File: src/rtl/vga_scanout.sv
// VGA timing generator and frame-memory scanout: stage 0 counters, stage 1 read request,
// stage 3 read data, stage 4 registered colour/syncs (4-clock pipeline).
module vga_scanout #(
    parameter int H_ACTIVE  = 640,
    parameter int H_FP      = 16,
    parameter int H_SYNC    = 96,
    parameter int H_BP      = 48,
    parameter int V_ACTIVE  = 480,
    parameter int V_FP      = 10,
    parameter int V_SYNC    = 2,
    parameter int V_BP      = 33,
    parameter int DATA_SIZE = 4
) (
    input  logic                        clock,
    input  logic                        reset,
    input  logic                        display_en,
    output logic                        rd_en,
    output logic [18:0]                 rd_addr,
    input  logic signed [DATA_SIZE-1:0] rd_data,
    output logic                        hsync,
    output logic                        vsync,
    output logic                        blank_n,
    output logic [7:0]                  red,
    output logic [7:0]                  green,
    output logic [7:0]                  blue,
    output logic                        frame_done
);

    localparam int H_TOTAL = H_ACTIVE + H_FP + H_SYNC + H_BP;
    localparam int V_TOTAL = V_ACTIVE + V_FP + V_SYNC + V_BP;
    localparam int HW      = $clog2(H_TOTAL);
    localparam int VW      = $clog2(V_TOTAL);

    localparam logic [HW-1:0] H_LAST     = HW'(H_TOTAL - 1);
    localparam logic [HW-1:0] H_ACT      = HW'(H_ACTIVE);
    localparam logic [HW-1:0] H_ACT_LAST = HW'(H_ACTIVE - 1);
    localparam logic [HW-1:0] HS_BEG     = HW'(H_ACTIVE + H_FP);
    localparam logic [HW-1:0] HS_END     = HW'(H_ACTIVE + H_FP + H_SYNC);
    localparam logic [VW-1:0] V_LAST     = VW'(V_TOTAL - 1);
    localparam logic [VW-1:0] V_ACT      = VW'(V_ACTIVE);
    localparam logic [VW-1:0] V_ACT_LAST = VW'(V_ACTIVE - 1);
    localparam logic [VW-1:0] VS_BEG     = VW'(V_ACTIVE + V_FP);
    localparam logic [VW-1:0] VS_END     = VW'(V_ACTIVE + V_FP + V_SYNC);

    typedef struct packed {
        logic hs;
        logic vs;
        logic blank;
        logic de;
        logic fd;
    } ctl_t;

    localparam ctl_t CTL_RESET = '{hs: 1'b1, vs: 1'b1, blank: 1'b0, de: 1'b0, fd: 1'b0};

    logic [HW-1:0] h_count;
    logic [VW-1:0] v_count;
    logic [18:0]   pix_cnt;
    logic [18:0]   base_addr;
    logic          active0;
    ctl_t          ctl0, ctl1, ctl2, ctl3;
    logic [7:0]    scaled;
    logic [7:0]    red_c, green_c, blue_c;

    always_ff @(posedge clock) begin
        if (reset) begin
            h_count <= '0;
            v_count <= '0;
        end else if (h_count == H_LAST) begin
            h_count <= '0;
            v_count <= (v_count == V_LAST) ? '0 : v_count + 1'b1;
        end else begin
            h_count <= h_count + 1'b1;
        end
    end

    // The pixel counter restarts at the top-left pixel, so the address there is forced to 0.
    always_comb begin
        active0   = (h_count < H_ACT) && (v_count < V_ACT);
        base_addr = (h_count == '0 && v_count == '0) ? '0 : pix_cnt;
        ctl0.hs    = !((h_count >= HS_BEG) && (h_count < HS_END));
        ctl0.vs    = !((v_count >= VS_BEG) && (v_count < VS_END));
        ctl0.blank = active0;
        ctl0.de    = display_en;
        ctl0.fd    = (h_count == H_ACT_LAST) && (v_count == V_ACT_LAST);
    end

    always_ff @(posedge clock) begin
        if (reset) begin
            rd_en   <= 1'b0;
            rd_addr <= '0;
            pix_cnt <= '0;
            ctl1    <= CTL_RESET;
            ctl2    <= CTL_RESET;
            ctl3    <= CTL_RESET;
        end else begin
            rd_en   <= active0 && display_en;
            if (active0 && display_en)
                rd_addr <= base_addr;
            pix_cnt <= active0 ? base_addr + 19'd1 : base_addr;
            ctl1    <= ctl0;
            ctl2    <= ctl1;
            ctl3    <= ctl2;
        end
    end

    // Read data returning now belongs to the pixel held in ctl3.
    always_comb begin
        scaled  = {5'd0, rd_data[2:0]} * 8'd36;
        red_c   = '0;
        green_c = '0;
        blue_c  = '0;
        if (ctl3.blank && ctl3.de && !rd_data[DATA_SIZE-1]) begin
            red_c   = scaled;
            green_c = 8'd255 - scaled;
            blue_c  = 8'h80;
        end
    end

    always_ff @(posedge clock) begin
        if (reset) begin
            hsync      <= 1'b1;
            vsync      <= 1'b1;
            blank_n    <= 1'b0;
            frame_done <= 1'b0;
            red        <= '0;
            green      <= '0;
            blue       <= '0;
        end else begin
            hsync      <= ctl3.hs;
            vsync      <= ctl3.vs;
            blank_n    <= ctl3.blank;
            frame_done <= ctl3.fd;
            red        <= red_c;
            green      <= green_c;
            blue       <= blue_c;
        end
    end

endmodule
File: config.mk
export PLATFORM = asap7
export DESIGN_NAME = vga_scanout
export DESIGN_NICKNAME = d
export VERILOG_FILES = /design/src/rtl/vga_scanout.sv
export SDC_FILE = /design/constraint.sdc
export NUM_CORES = 1
export LEC_CHECK = 0
export CAP_MARGIN = 20
export CORE_ASPECT_RATIO = 1.5
export CORE_UTILIZATION = 60
export CORNER = BC
export CTS_BUF_LIST = BUFx16f_ASAP7_75t_R
export DETAILED_ROUTE_END_ITERATION = 10
export DONT_BUFFER_PORTS = 1
export PLACE_DENSITY_LB_ADDON = 0.15
export SYNTH_ARGS = -nofsm -noshare
export SYNTH_HDL_FRONTEND = slang
export SYNTH_SLANG_ARGS = --single-unit
File: constraint.sdc
# times in ps, capacitances in fF
create_clock -name clock -period 320 [get_ports clock]
set_input_delay 64 -clock clock [delete_from_list [all_inputs] [get_ports clock]]
set_output_delay 64 -clock clock [all_outputs]
set_load 5 [all_outputs]
---- Word-level counts from Yosys, hierarchy flattened ----
Index checks and enable logic that the tools add are counted.
storage, ports and cells
  bits in registers ....................... 102
  word-level logic and storage cells ...... 63
operators by class
  equality and inequality tests ........... 4
  mux-type cells .......................... 4
  $add $sub $neg .......................... 4
  multiply operators ...................... 1
  bitwise gates (word level) .............. 1
  reductions and logical operators ........ 15
  order comparisons ....................... 6
operators with widths
  operator                                                            count
  2-to-1 mux 19 bit                                                   2
  == test 10 bit, second input constant                               3
  adder 10 x 1 -> 10 bit, second input constant                       2
  zero test 10 bit                                                    2
  less-than comparator 10 bit, second input constant                  2
  less-than comparator 10 x 9 -> 1 bit, second input constant         2
  adder 19 x 1 -> 19 bit, second input constant                       1
  == test 10 x 9 -> 1 bit, second input constant                      1
  greater-or-equal comparator 10 bit, second input constant           1
  greater-or-equal comparator 10 x 9 -> 1 bit, second input constant  1
  2-to-1 mux 10 bit                                                   1
  logical AND 1 bit                                                   8
  2-to-1 mux 8 bit                                                    1
  subtractor 8 bit, first input constant                              1
  multiplier 3 x 4 -> 6 bit, second input constant                    1
  OR reduction 2 bit                                                  2
  zero test 1 bit                                                     3
  NOT 1 bit                                                           1

---- Logic depth before layout (Yosys ltp) ----
Gate-level depths: netlist of the first run.
  word-level depth ........................ 5
  mapped depth ............................ 9
  gate-level depth less buffers ........... 6

---- Worst setup path after synthesis of the first run ----
No wires, ideal clock.
  path kind ............................... register -> register
  start point ............................. register h_count[0]
  end point ............................... register v_count[8]
  data required time ...................... 305.0 ps
  buffers on the path ..................... 1
  arrival ................................. 230.6 ps
  slack ................................... 74.4 ps
  cell stages (with the launch flop) ...... 8
  clock period less this slack ............ 245.6 ps
  cells stage by stage .................... DFFHQNx1 -> OR5x1 -> OR5x1 -> BUFx3 -> OR3x1 -> OR3x1 -> XOR2x2 -> AND2x2
between the ends
  cells in the longest elaborated chain, start to end .. 1
RTL lines
  what                    line  RTL
  start, declared         55    logic [HW-1:0] h_count;
  start signal, assigned  72    h_count <= h_count + 1'b1;
  == test 10 bit          68    end else if (h_count == H_LAST) begin
  end signal, assigned    70    v_count <= (v_count == V_LAST) ? '0 : v_count + 1'b1;
  end, declared           56    logic [VW-1:0] v_count;
No other way between the ends.
A chain may end at the register's enable or synchronous reset.

---- Worst setup path in the final report of the first run ----
Ends and elaborated chain as after synthesis.

==> results of run 1 <==
[synth_stat cells, types with 2 or more instances]
cell | n | area (um2)
XNOR2x2 | 3 | 0.481
NAND2x1 | 25 | 2.19
OR5x1 | 11 | 1.28
NOR2x1 | 23 | 2.01
OR4x1 | 11 | 1.12
XOR2x2 | 18 | 2.89
AO21x1 | 13 | 1.14
BUFx2 | 32 | 2.33
OA211x2 | 14 | 1.63
OR3x1 | 25 | 2.19
OA21x2 | 8 | 0.816
AND2x2 | 30 | 2.62
AND4x1 | 5 | 0.510
INVx1 | 45 | 1.97
OR2x2 | 8 | 0.700
OAI21x1 | 11 | 1.28
DFFHQNx1 | 86 | 25.1
AND3x1 | 16 | 1.40
AOI21x1 | 2 | 0.233
[metal layers]
| layer | vias up | global-route usage |
|---|---|---|
| M2 | 1583 | 0.148 |
| M3 | 133 | 0.167 |
| M6 | 0 | 0 |
| M7 | - | 0 |
| M1 | 1230 | - |
| M4 | 43 | 0.0323 |
| M5 | 0 | 0.0314 |
[power by group through the flow]
stage	clock network, mW	logic, mW	registers (mW)
2_1_floorplan	0	0.0501	0.430
5_1_grt	0.463	0.0484	0.419
4_1_cts	0.451	0.0467	0.420
3_3_place_gp	0	0.0464	0.430
6_report	0.448	0.0464	0.420
3_5_place_dp	0	0.0465	0.430
[path summary, 6_finish.rpt]
| kind | start | to | slack, ps | cells past startpoint |
|---|---|---|---|---|
| min reg2reg | ctl1[3] | ctl2[3] | 28 | 1 |
| min | rd_data[2] | green[4] | 21 | 1 |
| max | h_count[0] | v_count[8] | 60 | 6 |
| max reg2reg | h_count[0] | v_count[8] | 60 | 6 |
[sequential cells by signal (all words and copies together), names as in the netlist, 3 cells and up]
name     count
pix_cnt     19
h_count     10
ctl3         5
ctl1         5
green        4
ctl2         5
v_count     10
red          3
rd_addr     19
[worst max-delay path: stages (launching register included)]
cell,delay [ps]
DFFHQNx1,50
OR5x1,42
OR5x1,56
OR3x1,36
OR3x1,27
XOR2x2,26
AND2x2,14
[area by class of cell]
cell class | count | area share
Tie cell | 9 | 0.00695
Timing Repair Buffer | 1 | 0.00154
Tap cell | 84 | 0.0432
Clock buffer | 9 | 0.0510
Sequential cell | 86 | 0.443
Inverter | 45 | 0.0347
Clock inverter | 7 | 0.0142
Multi-Input combinational cell | 226 | 0.406
[stage by stage]
stage	worst slack [ps]	std cells
6_report	60.1	467
2_1_floorplan	74.4	399
3_5_place_dp	58.0	451
4_1_cts	62.3	467
3_3_place_gp	62.4	451
5_1_grt	55.1	467
[logic make-up (layout without fill, tap and decap cells)]
group           Yosys count  in the layout  share of synthesized area
compound gates           48             48                     0.0972
xor+xnor                 22             22                     0.0675
buf+inv                  78             62                     0.0836
flops                    86             86                      0.478
other cells               1              9                   0.000833
simple gates            156            156                      0.273
==> out/qor.yml, run 1 <==
critical_path:
  worst_ep_arrival_time_ps: 288
  worstSetupPathType: "flop to flop"
  worst_setup_path_start_kind: "flop"
  critPathMaxFanout: 9
  crit_required_ps: 348
  endpoint_kind: "flop"
finish:
  register_area_um2: 25.1
  final.fill_count: 425
  synthToLayoutAreaGrowth_pct: 7.92
  final_common_cell: "DFFHQNx1"
  layout-drive-gt1-share: 0.258
  nNetsFinal: 385
  layout_common_cells: "DFFHQNx1 (86), INVx1 (45), AND2x2 (30), NAND2x1 (25), OR3x1 (25)"
  num_antenna_cells: 0
  final_cell_area_um2: 56.6
  post-route-util: 0.661
  multiInputGateArea_um2: 23.0
synthesis:
  synth_seq_area_share: 0.478
  syn-instance-count: 391
  synth.distinct_cells: 24
  ys_ff_latch: 86
  synth_warnings: 1
  synthArstFlopShare: 0
  syn_avg_cell_area_um2: 0.134
  synth_area_um2: 52.5
  synth_ff_type: "DFFHQNx1"
drt:
  m2_length_um: 275
  drc: 0
  vias: 2989
  avgRoutedWirePerCell_um: 1.66
  top_layer_used: "M5"
  ant_nets: 0
  wl_m3_um: 409
  wl_m4_um: 53
  routed_wl_um: 776
  drt_iter0_markers: 45
  avgViaCountPerCell: 6.40
  firstDrtPassIters: 2
clock_tree:
  htree_num_levels: 3
  cts.sinks: 86
  cts_resized: 0
  insertion_delay_ps: 38
  cts_tree: "built"
  root_buffer: "BUFx16f"
  cts_buffers: 9
  cts_setup_buffers: 0
  ctsHoldBuffers: 0
  cts.clk_slew.worst_paths_ps: 9
  clockBufferDepth: 2
floorplanning:
  die-width_um: 9.64
  die_area_um2: 130
  ios: 55
  start_util: 0.612
  die_y_um: 13.5
  num_rows: 42
  core_um2: 85.7
placement:
  io_buffers: 0
  place_congestion: 0.513
  placed_area_um2: 53.0
  hpwlAfterDp_um: 571
sta:
  skew_ps: 3.94
  hold_viol_final: 0
  finalMaxSlewViolations: 0
  rsz0062_at_grt: "no"
  maxSlewHeadroom: 0.690
  max_freq_ghz: 3.85
  fin_crit_sh: 0.812
  tightest_slew_ps: 99.1
  hold_ws_ps: 21.4
  period_minus_slack_ps: 260
  setup-tns-final_ps: 0
  setup_viol: 0
power_and_ir_drop:
  ir_drop_mv: 5.69
  pwr-share-seq: 0.459
  swShare: 0.236
  clkPwrFrac: 0.490
  power.share.combinational: 0.051
  p_leak_nw: 34.6
  p_total_mw: 0.914
  p_int_mw: 0.698
  p_sw_mw: 0.216
  power_density_nw_per_um2: 16100
worst_hold_path:
  worst_hold_path_type: "input pin to flop"
global_route:
  grt_max_degree: 35
  track_usage: 0.0780
  grt_first_pass_wirelength_mm: 1.27
  grt_pass1_vias: 2815
  overflow: 0
run_status:
  status: "complete, no violations"
flow_run:
  maxCapViolations: 0
Note: power is estimated with default switching activity, not from simulation.
==> inputs of run 2 (changes only) <==
ABC_AREA = 1   (was unset)
clock period = 270 ps   (was 320 ps; I/O delays follow)
==> out/qor.yml, run 2 <==
sta:
  finalMaxSlewViolations: 0  # unchanged
  skew_ps: 3.82  # -0.118 ps
  rsz0062_at_grt: "no"
  fin_crit_sh: 0.910  # +0.0977
  max_freq_ghz: 4.07  # +5.8%
  hold_viol_final: 0  # unchanged
  tightest_slew_ps: 88.6  # -10.5 ps
  period_minus_slack_ps: 246  # -14.2 ps
  setup-tns-final_ps: 0  # unchanged
  maxSlewHeadroom: 0.723  # +0.0328
  setup_viol: 0  # unchanged
global_route:
  grt_pass1_vias: 3735  # +33%
  track_usage: 0.0873  # +0.00933
  grt_max_degree: 34  # -2.9%
  grt_first_pass_wirelength_mm: 1.69  # +33%
  overflow: 0  # unchanged
critical_path:
  reg2reg_depth: 9  # +3
  worst_setup_path_start_kind: "flop"
  worst_ep_arrival_time_ps: 271  # -17 ps
  crit_required_ps: 295  # -53 ps
  critPathMaxFanout: 19  # +10
  endpoint_kind: "flop"
  worstSetupPathType: "flop to flop"
finish:
  layout_common_cells: "INVx1 (96), DFFHQNx1 (86), NOR2x1 (60), NAND2x1 (53), OA21x2 (37)"
  layout-drive-gt1-share: 0.213  # -0.0454
  synthToLayoutAreaGrowth_pct: 9.09
  top_regs: "pix_cnt (19), rd_addr (19)"
  final.fill_count: 571  # +34%
  final_cell_area_um2: 68.7  # +21%
  nNetsFinal: 523  # +36%
  final_common_cell: "INVx1"
  num_antenna_cells: 0  # unchanged
synthesis:
  ys_ff_latch: 86  # unchanged
  yosysMostFrequentCell: "INVx1"
  yosys-top-cells-area: "DFFHQNx1 (40%), NOR2x1 (8.3%), NAND2x1 (7.4%)"
  synth_warnings: 1  # unchanged
  synth_area_um2: 63.0  # +20%
  synth_top_area_frac: 0.398  # -0.0798
  synthArstFlopShare: 0  # unchanged
  syn-instance-count: 517  # +32%
  synth_ff_type: "DFFHQNx1"
  synth_seq_area_share: 0.398  # -0.0798
  syn_avg_cell_area_um2: 0.122  # -9.2%
  yosys-top-cells-count: "INVx1 (95), DFFHQNx1 (86), NOR2x1 (60)"
  synth_top_area_cell: "DFFHQNx1"
  synth.distinct_cells: 36  # +50%
clock_tree:
  root_buffer: "BUFx16f"
  htree_num_levels: 3  # unchanged
  insertion_delay_ps: 38  # about the same
  cts_tree: "built"
  cts_setup_buffers: 0  # unchanged
  cts_buffers: 9  # unchanged
  ctsHoldBuffers: 0  # unchanged
  cts.sinks: 86  # unchanged
  cts.clk_slew.worst_paths_ps: 10  # about the same
  cts_resized: 0  # unchanged
  clockBufferDepth: 2  # unchanged
drt:
  firstDrtPassIters: 4  # +2
  drt_iter0_markers: 77  # +71%
  drc: 0  # unchanged
  avgViaCountPerCell: 6.18  # -3.5%
  avgRoutedWirePerCell_um: 1.69  # +1.5%
  routed_wl_mm: 1.03  # +33%
  vias: 3788  # +27%
  ant_nets: 0  # unchanged
power_and_ir_drop:
  ir_drop_mv: 5.59  # -1.8%
  p_leak_nw: 41.4  # +20%
  power_density_nw_per_um2: 17500  # +8.2%
placement:
  place_congestion: 0.598  # +16%
  placed_area_um2: 64.5  # +22%
  io_buffers: 0  # unchanged
  hpwlAfterDp_um: 827  # +45%
worst_hold_path:
  worst_hold_path_type: "input pin to flop"
  hold_depth: 1  # unchanged
floorplanning:
  core_um2: 103  # +20%
  die_y_um: 14.6  # +8.2%
  die_area_um2: 151  # +16%
  ios: 55  # unchanged
  num_rows: 46  # +9.5%
  start_util: 0.610  # -0.00214
  die-width_um: 10.4  # +7.6%
flow_run:
  maxCapViolations: 0  # unchanged
run_status:
  status: "complete, no violations"
==> run 2: cell count changes after synthesis, sizes merged, moves of 7 or more <==
cell and change:
AO21 +8, AOI21 +24, INV +54, NAND2 +33, NAND3 +7, NOR2 +45, OA21 +29, OA211 -13
OR2 -8, OR3 -25, OR5 -9, XOR2 -16
==> run 2: layout make-up <==
type	count	area, um2	share of cell area
Tie cell	9	0.394	0.00573
Multi-Input combinational cell	302	31.1	0.452
Clock buffer	12	3.85	0.0560
Tap cell	92	2.68	0.0390
Inverter	99	4.49	0.0653
Timing Repair Buffer	9	0.846	0.0123
Sequential cell	86	25.1	0.365
Clock inverter	4	0.350	0.00509
==> run 2: where the power goes <==
group | switching (mW) | internal, mW | total, mW
sequential | 0.00639 | 0.493 | 0.499
combinational | 0.0501 | 0.0250 | 0.0751
clock | 0.215 | 0.411 | 0.626
==> run 2: kinds of logic after synthesis <==
logic type | synth area share
AND/OR/NAND/NOR | 0.305
buffers and inverters | 0.109
AO/OA/AOI/OAI | 0.174
flip-flops | 0.398
XOR/XNOR | 0.0132
other | 0.000694
==> run 2: final timing paths <==
| check | startpoint | end | slack (ps) |
|---|---|---|---|
| max | h_count[8] | rd_addr[5] | 24 |
| min | reset | frame_done | 10 |
| max reg2reg | h_count[8] | rd_addr[5] | 24 |
| min reg2reg | ctl2[4] | ctl3[4] | 31 |
==> run 2: metal layers <==
metal  global-route usage  wire [um]
M7                      0          0
M6                      0          0
M5                 0.0313         42
M4                 0.0231         58
M3                  0.209        589
M2                  0.154        344
==> run 2: critical path, stage by stage, from the launching register on <==
cell and delay [ps]:
DFFHQNx1 48, INVx1 19, NOR2x1 13, NAND2x1 15
NAND2x1 16, NOR2x2 22, AND2x2 37, INVx4 22
AO21x1 24, AOI21x1 10
==> run 2: through the flow <==
stage                      util  total power [mW]  hold slack [ps]  setup slack [ps]  cells
after floorplan               -             0.590             30.4              45.6    525
after global placement    0.625             0.587             30.6              27.3    597
after detailed placement  0.625             0.588             30.6              24.5    597
after CTS                 0.666              1.21             10.0              25.4    613
after global routing      0.666              1.22             9.51              12.9    613
final                     0.666              1.20             10.3              24.4    613
==> inputs of run 3 (changes only) <==
ABC_AREA = unset   (was 1)
CAP_MARGIN = 25   (was 20)
==> out/qor.yml, run 3 (same netlist as run 1, synthesis figures left out) <==
critical_path:
  worst_ep_arrival_time_ps: 269  # -2 ps
  crit_required_ps: 299  # +4 ps
  rr_startpoint: "h_count[0]"
  worst_setup_path_start_kind: "flop"
  critPathLaunch: "h_count[0]"
  worstSetupPathType: "flop to flop"
  critPathMaxFanout: 6  # -13
  endpoint_kind: "flop"
clock_tree:
  cts.sinks: 86  # unchanged
  clockBufferDepth: 2  # unchanged
  cts_resized: 0  # unchanged
  cts_setup_buffers: 0  # unchanged
  cts.clk_slew.worst_paths_ps: 12  # +2 ps
  root_buffer: "BUFx16f"
  insertion_delay_ps: 38  # about the same
  cts_buffers: 9  # unchanged
  htree_num_levels: 3  # unchanged
  cts_tree: "built"
  ctsHoldBuffers: 0  # unchanged
global_route:
  track_usage: 0.0795  # -0.00778
  grt_max_degree: 29  # -15%
  grt_first_pass_wirelength_mm: 1.30  # -23%
  overflow: 0  # unchanged
  grt_pass1_vias: 2827  # -24%
flow_run:
  maxCapViolations: 0  # unchanged
power_and_ir_drop:
  ir_drop_mv: 6.64  # +19%
  pwr-share-seq: 0.433  # +0.017
  power_density_nw_per_um2: 19700  # +13%
  p_leak_nw: 36.3  # -12%
  swShare: 0.243  # +0.0174
  clkPwrFrac: 0.517  # -0.004
  p_int_mw: 0.868  # -6.6%
  p_total_mw: 1.15  # -4.4%
  power.share.combinational: 0.051  # -0.012
  p_sw_mw: 0.279  # +2.9%
sta:
  hold_viol_final: 0  # unchanged
  maxSlewHeadroom: 0.705  # -0.0179
  rsz0062_at_grt: "no"
  max_freq_ghz: 4.17  # +2.4%
  setup-tns-final_ps: 0  # unchanged
  skew_ps: 4.38  # +0.556 ps
  finalMaxSlewViolations: 0  # unchanged
  setup_viol: 0  # unchanged
  fin_crit_sh: 0.888  # -0.0217
  tightest_slew_ps: 94.4  # +5.74 ps
  period_minus_slack_ps: 240  # -5.85 ps
placement:
  hpwlAfterDp_um: 574  # -31%
  place_congestion: 0.514  # -14%
  io_buffers: 0  # unchanged
floorplanning:
  core_um2: 85.7  # -17%
  num_rows: 42  # -8.7%
  ios: 55  # unchanged
  die_y_um: 13.5  # -7.5%
  start_util: 0.612  # +0.00214
  die_area_um2: 130  # -14%
  die-width_um: 9.64  # -7.1%
run_status:
  status: "complete, no violations"
finish:
  final_common_cell: "DFFHQNx1"
  top_regs: "pix_cnt (19), rd_addr (19)"
  layout-drive-gt1-share: 0.276  # +0.0625
  nNetsFinal: 394  # -25%
  final.fill_count: 398  # -30%
  num_antenna_cells: 0  # unchanged
  layout_common_cells: "DFFHQNx1 (86), INVx1 (45), AND2x2 (30), NAND2x1 (25), OR3x1 (25)"
  synthToLayoutAreaGrowth_pct: 11.1
drt:
  firstDrtPassIters: 4  # unchanged
  routed_wl_um: 799  # -23%
  ant_nets: 0  # unchanged
  drc: 0  # unchanged
  vias: 3056  # -19%
  avgViaCountPerCell: 6.42  # +3.9%
  drt_iter0_markers: 66  # -14%
  avgRoutedWirePerCell_um: 1.68  # -0.49%
worst_hold_path:
  worst_hold_path_type: "input pin to flop"
  hp-start: "rd_data[1]"
[run 3: worst paths after layout]
check	to	slack, ps	depth (start not counted)
max reg2reg	v_count[8]	30	6
min reg2reg	ctl2[4]	29	1
max	v_count[8]	30	6
min	green[6]	10	1
[run 3: power by group through the flow]
stage,registers (mW),clock network [mW],logic (mW)
after floorplan,0.509,0,0.0594
after global placement,0.510,0,0.0579
after detailed placement,0.510,0,0.0581
after CTS,0.497,0.596,0.0582
after global routing,0.496,0.610,0.0606
final,0.496,0.593,0.0581
[run 3: layout make-up]
class / count / area, um2 / share of cell area
sequential: 86 / 25.1 / 0.430
multi-input combinational: 226 / 23.0 / 0.394
clock buffer: 10 / 3.21 / 0.0550
tap: 84 / 2.45 / 0.0420
inverter: 45 / 1.97 / 0.0338
clock inverter: 6 / 1.36 / 0.0233
timing repair buffer: 10 / 0.875 / 0.0150
tie: 9 / 0.394 / 0.00675
[run 3: stage by stage]
stage	instance area, um2	std cells	hold WS (ps)	setup WS [ps]	utilization
floorplan	52.8	399	30.4	24.4	-
global placement	53.7	460	30.5	33.8	0.627
detailed placement	53.7	460	30.6	29.4	0.627
CTS	58.3	476	9.76	28.8	0.680
global route	58.3	476	9.30	25.6	0.680
finish	58.3	476	9.57	30.2	0.680
[run 3: per-layer routing]
metal / GRT usage / up-vias / wire length (um)
M4: 0.0329 / 52 / 58
M5: 0.0284 / 0 / 38
M7: 0 / - / 0
M3: 0.169 / 148 / 411
M6: 0 / 0 / 0
M2: 0.157 / 1609 / 291
M1: - / 1247 / -
[run 3: critical path: stages (launching register included)]
cell and delay, ps:
DFFHQNx1 51, OR5x1 42, OR5x1 40, OR3x1 31
OR3x1 27, XOR2x2 26, AND2x2 14
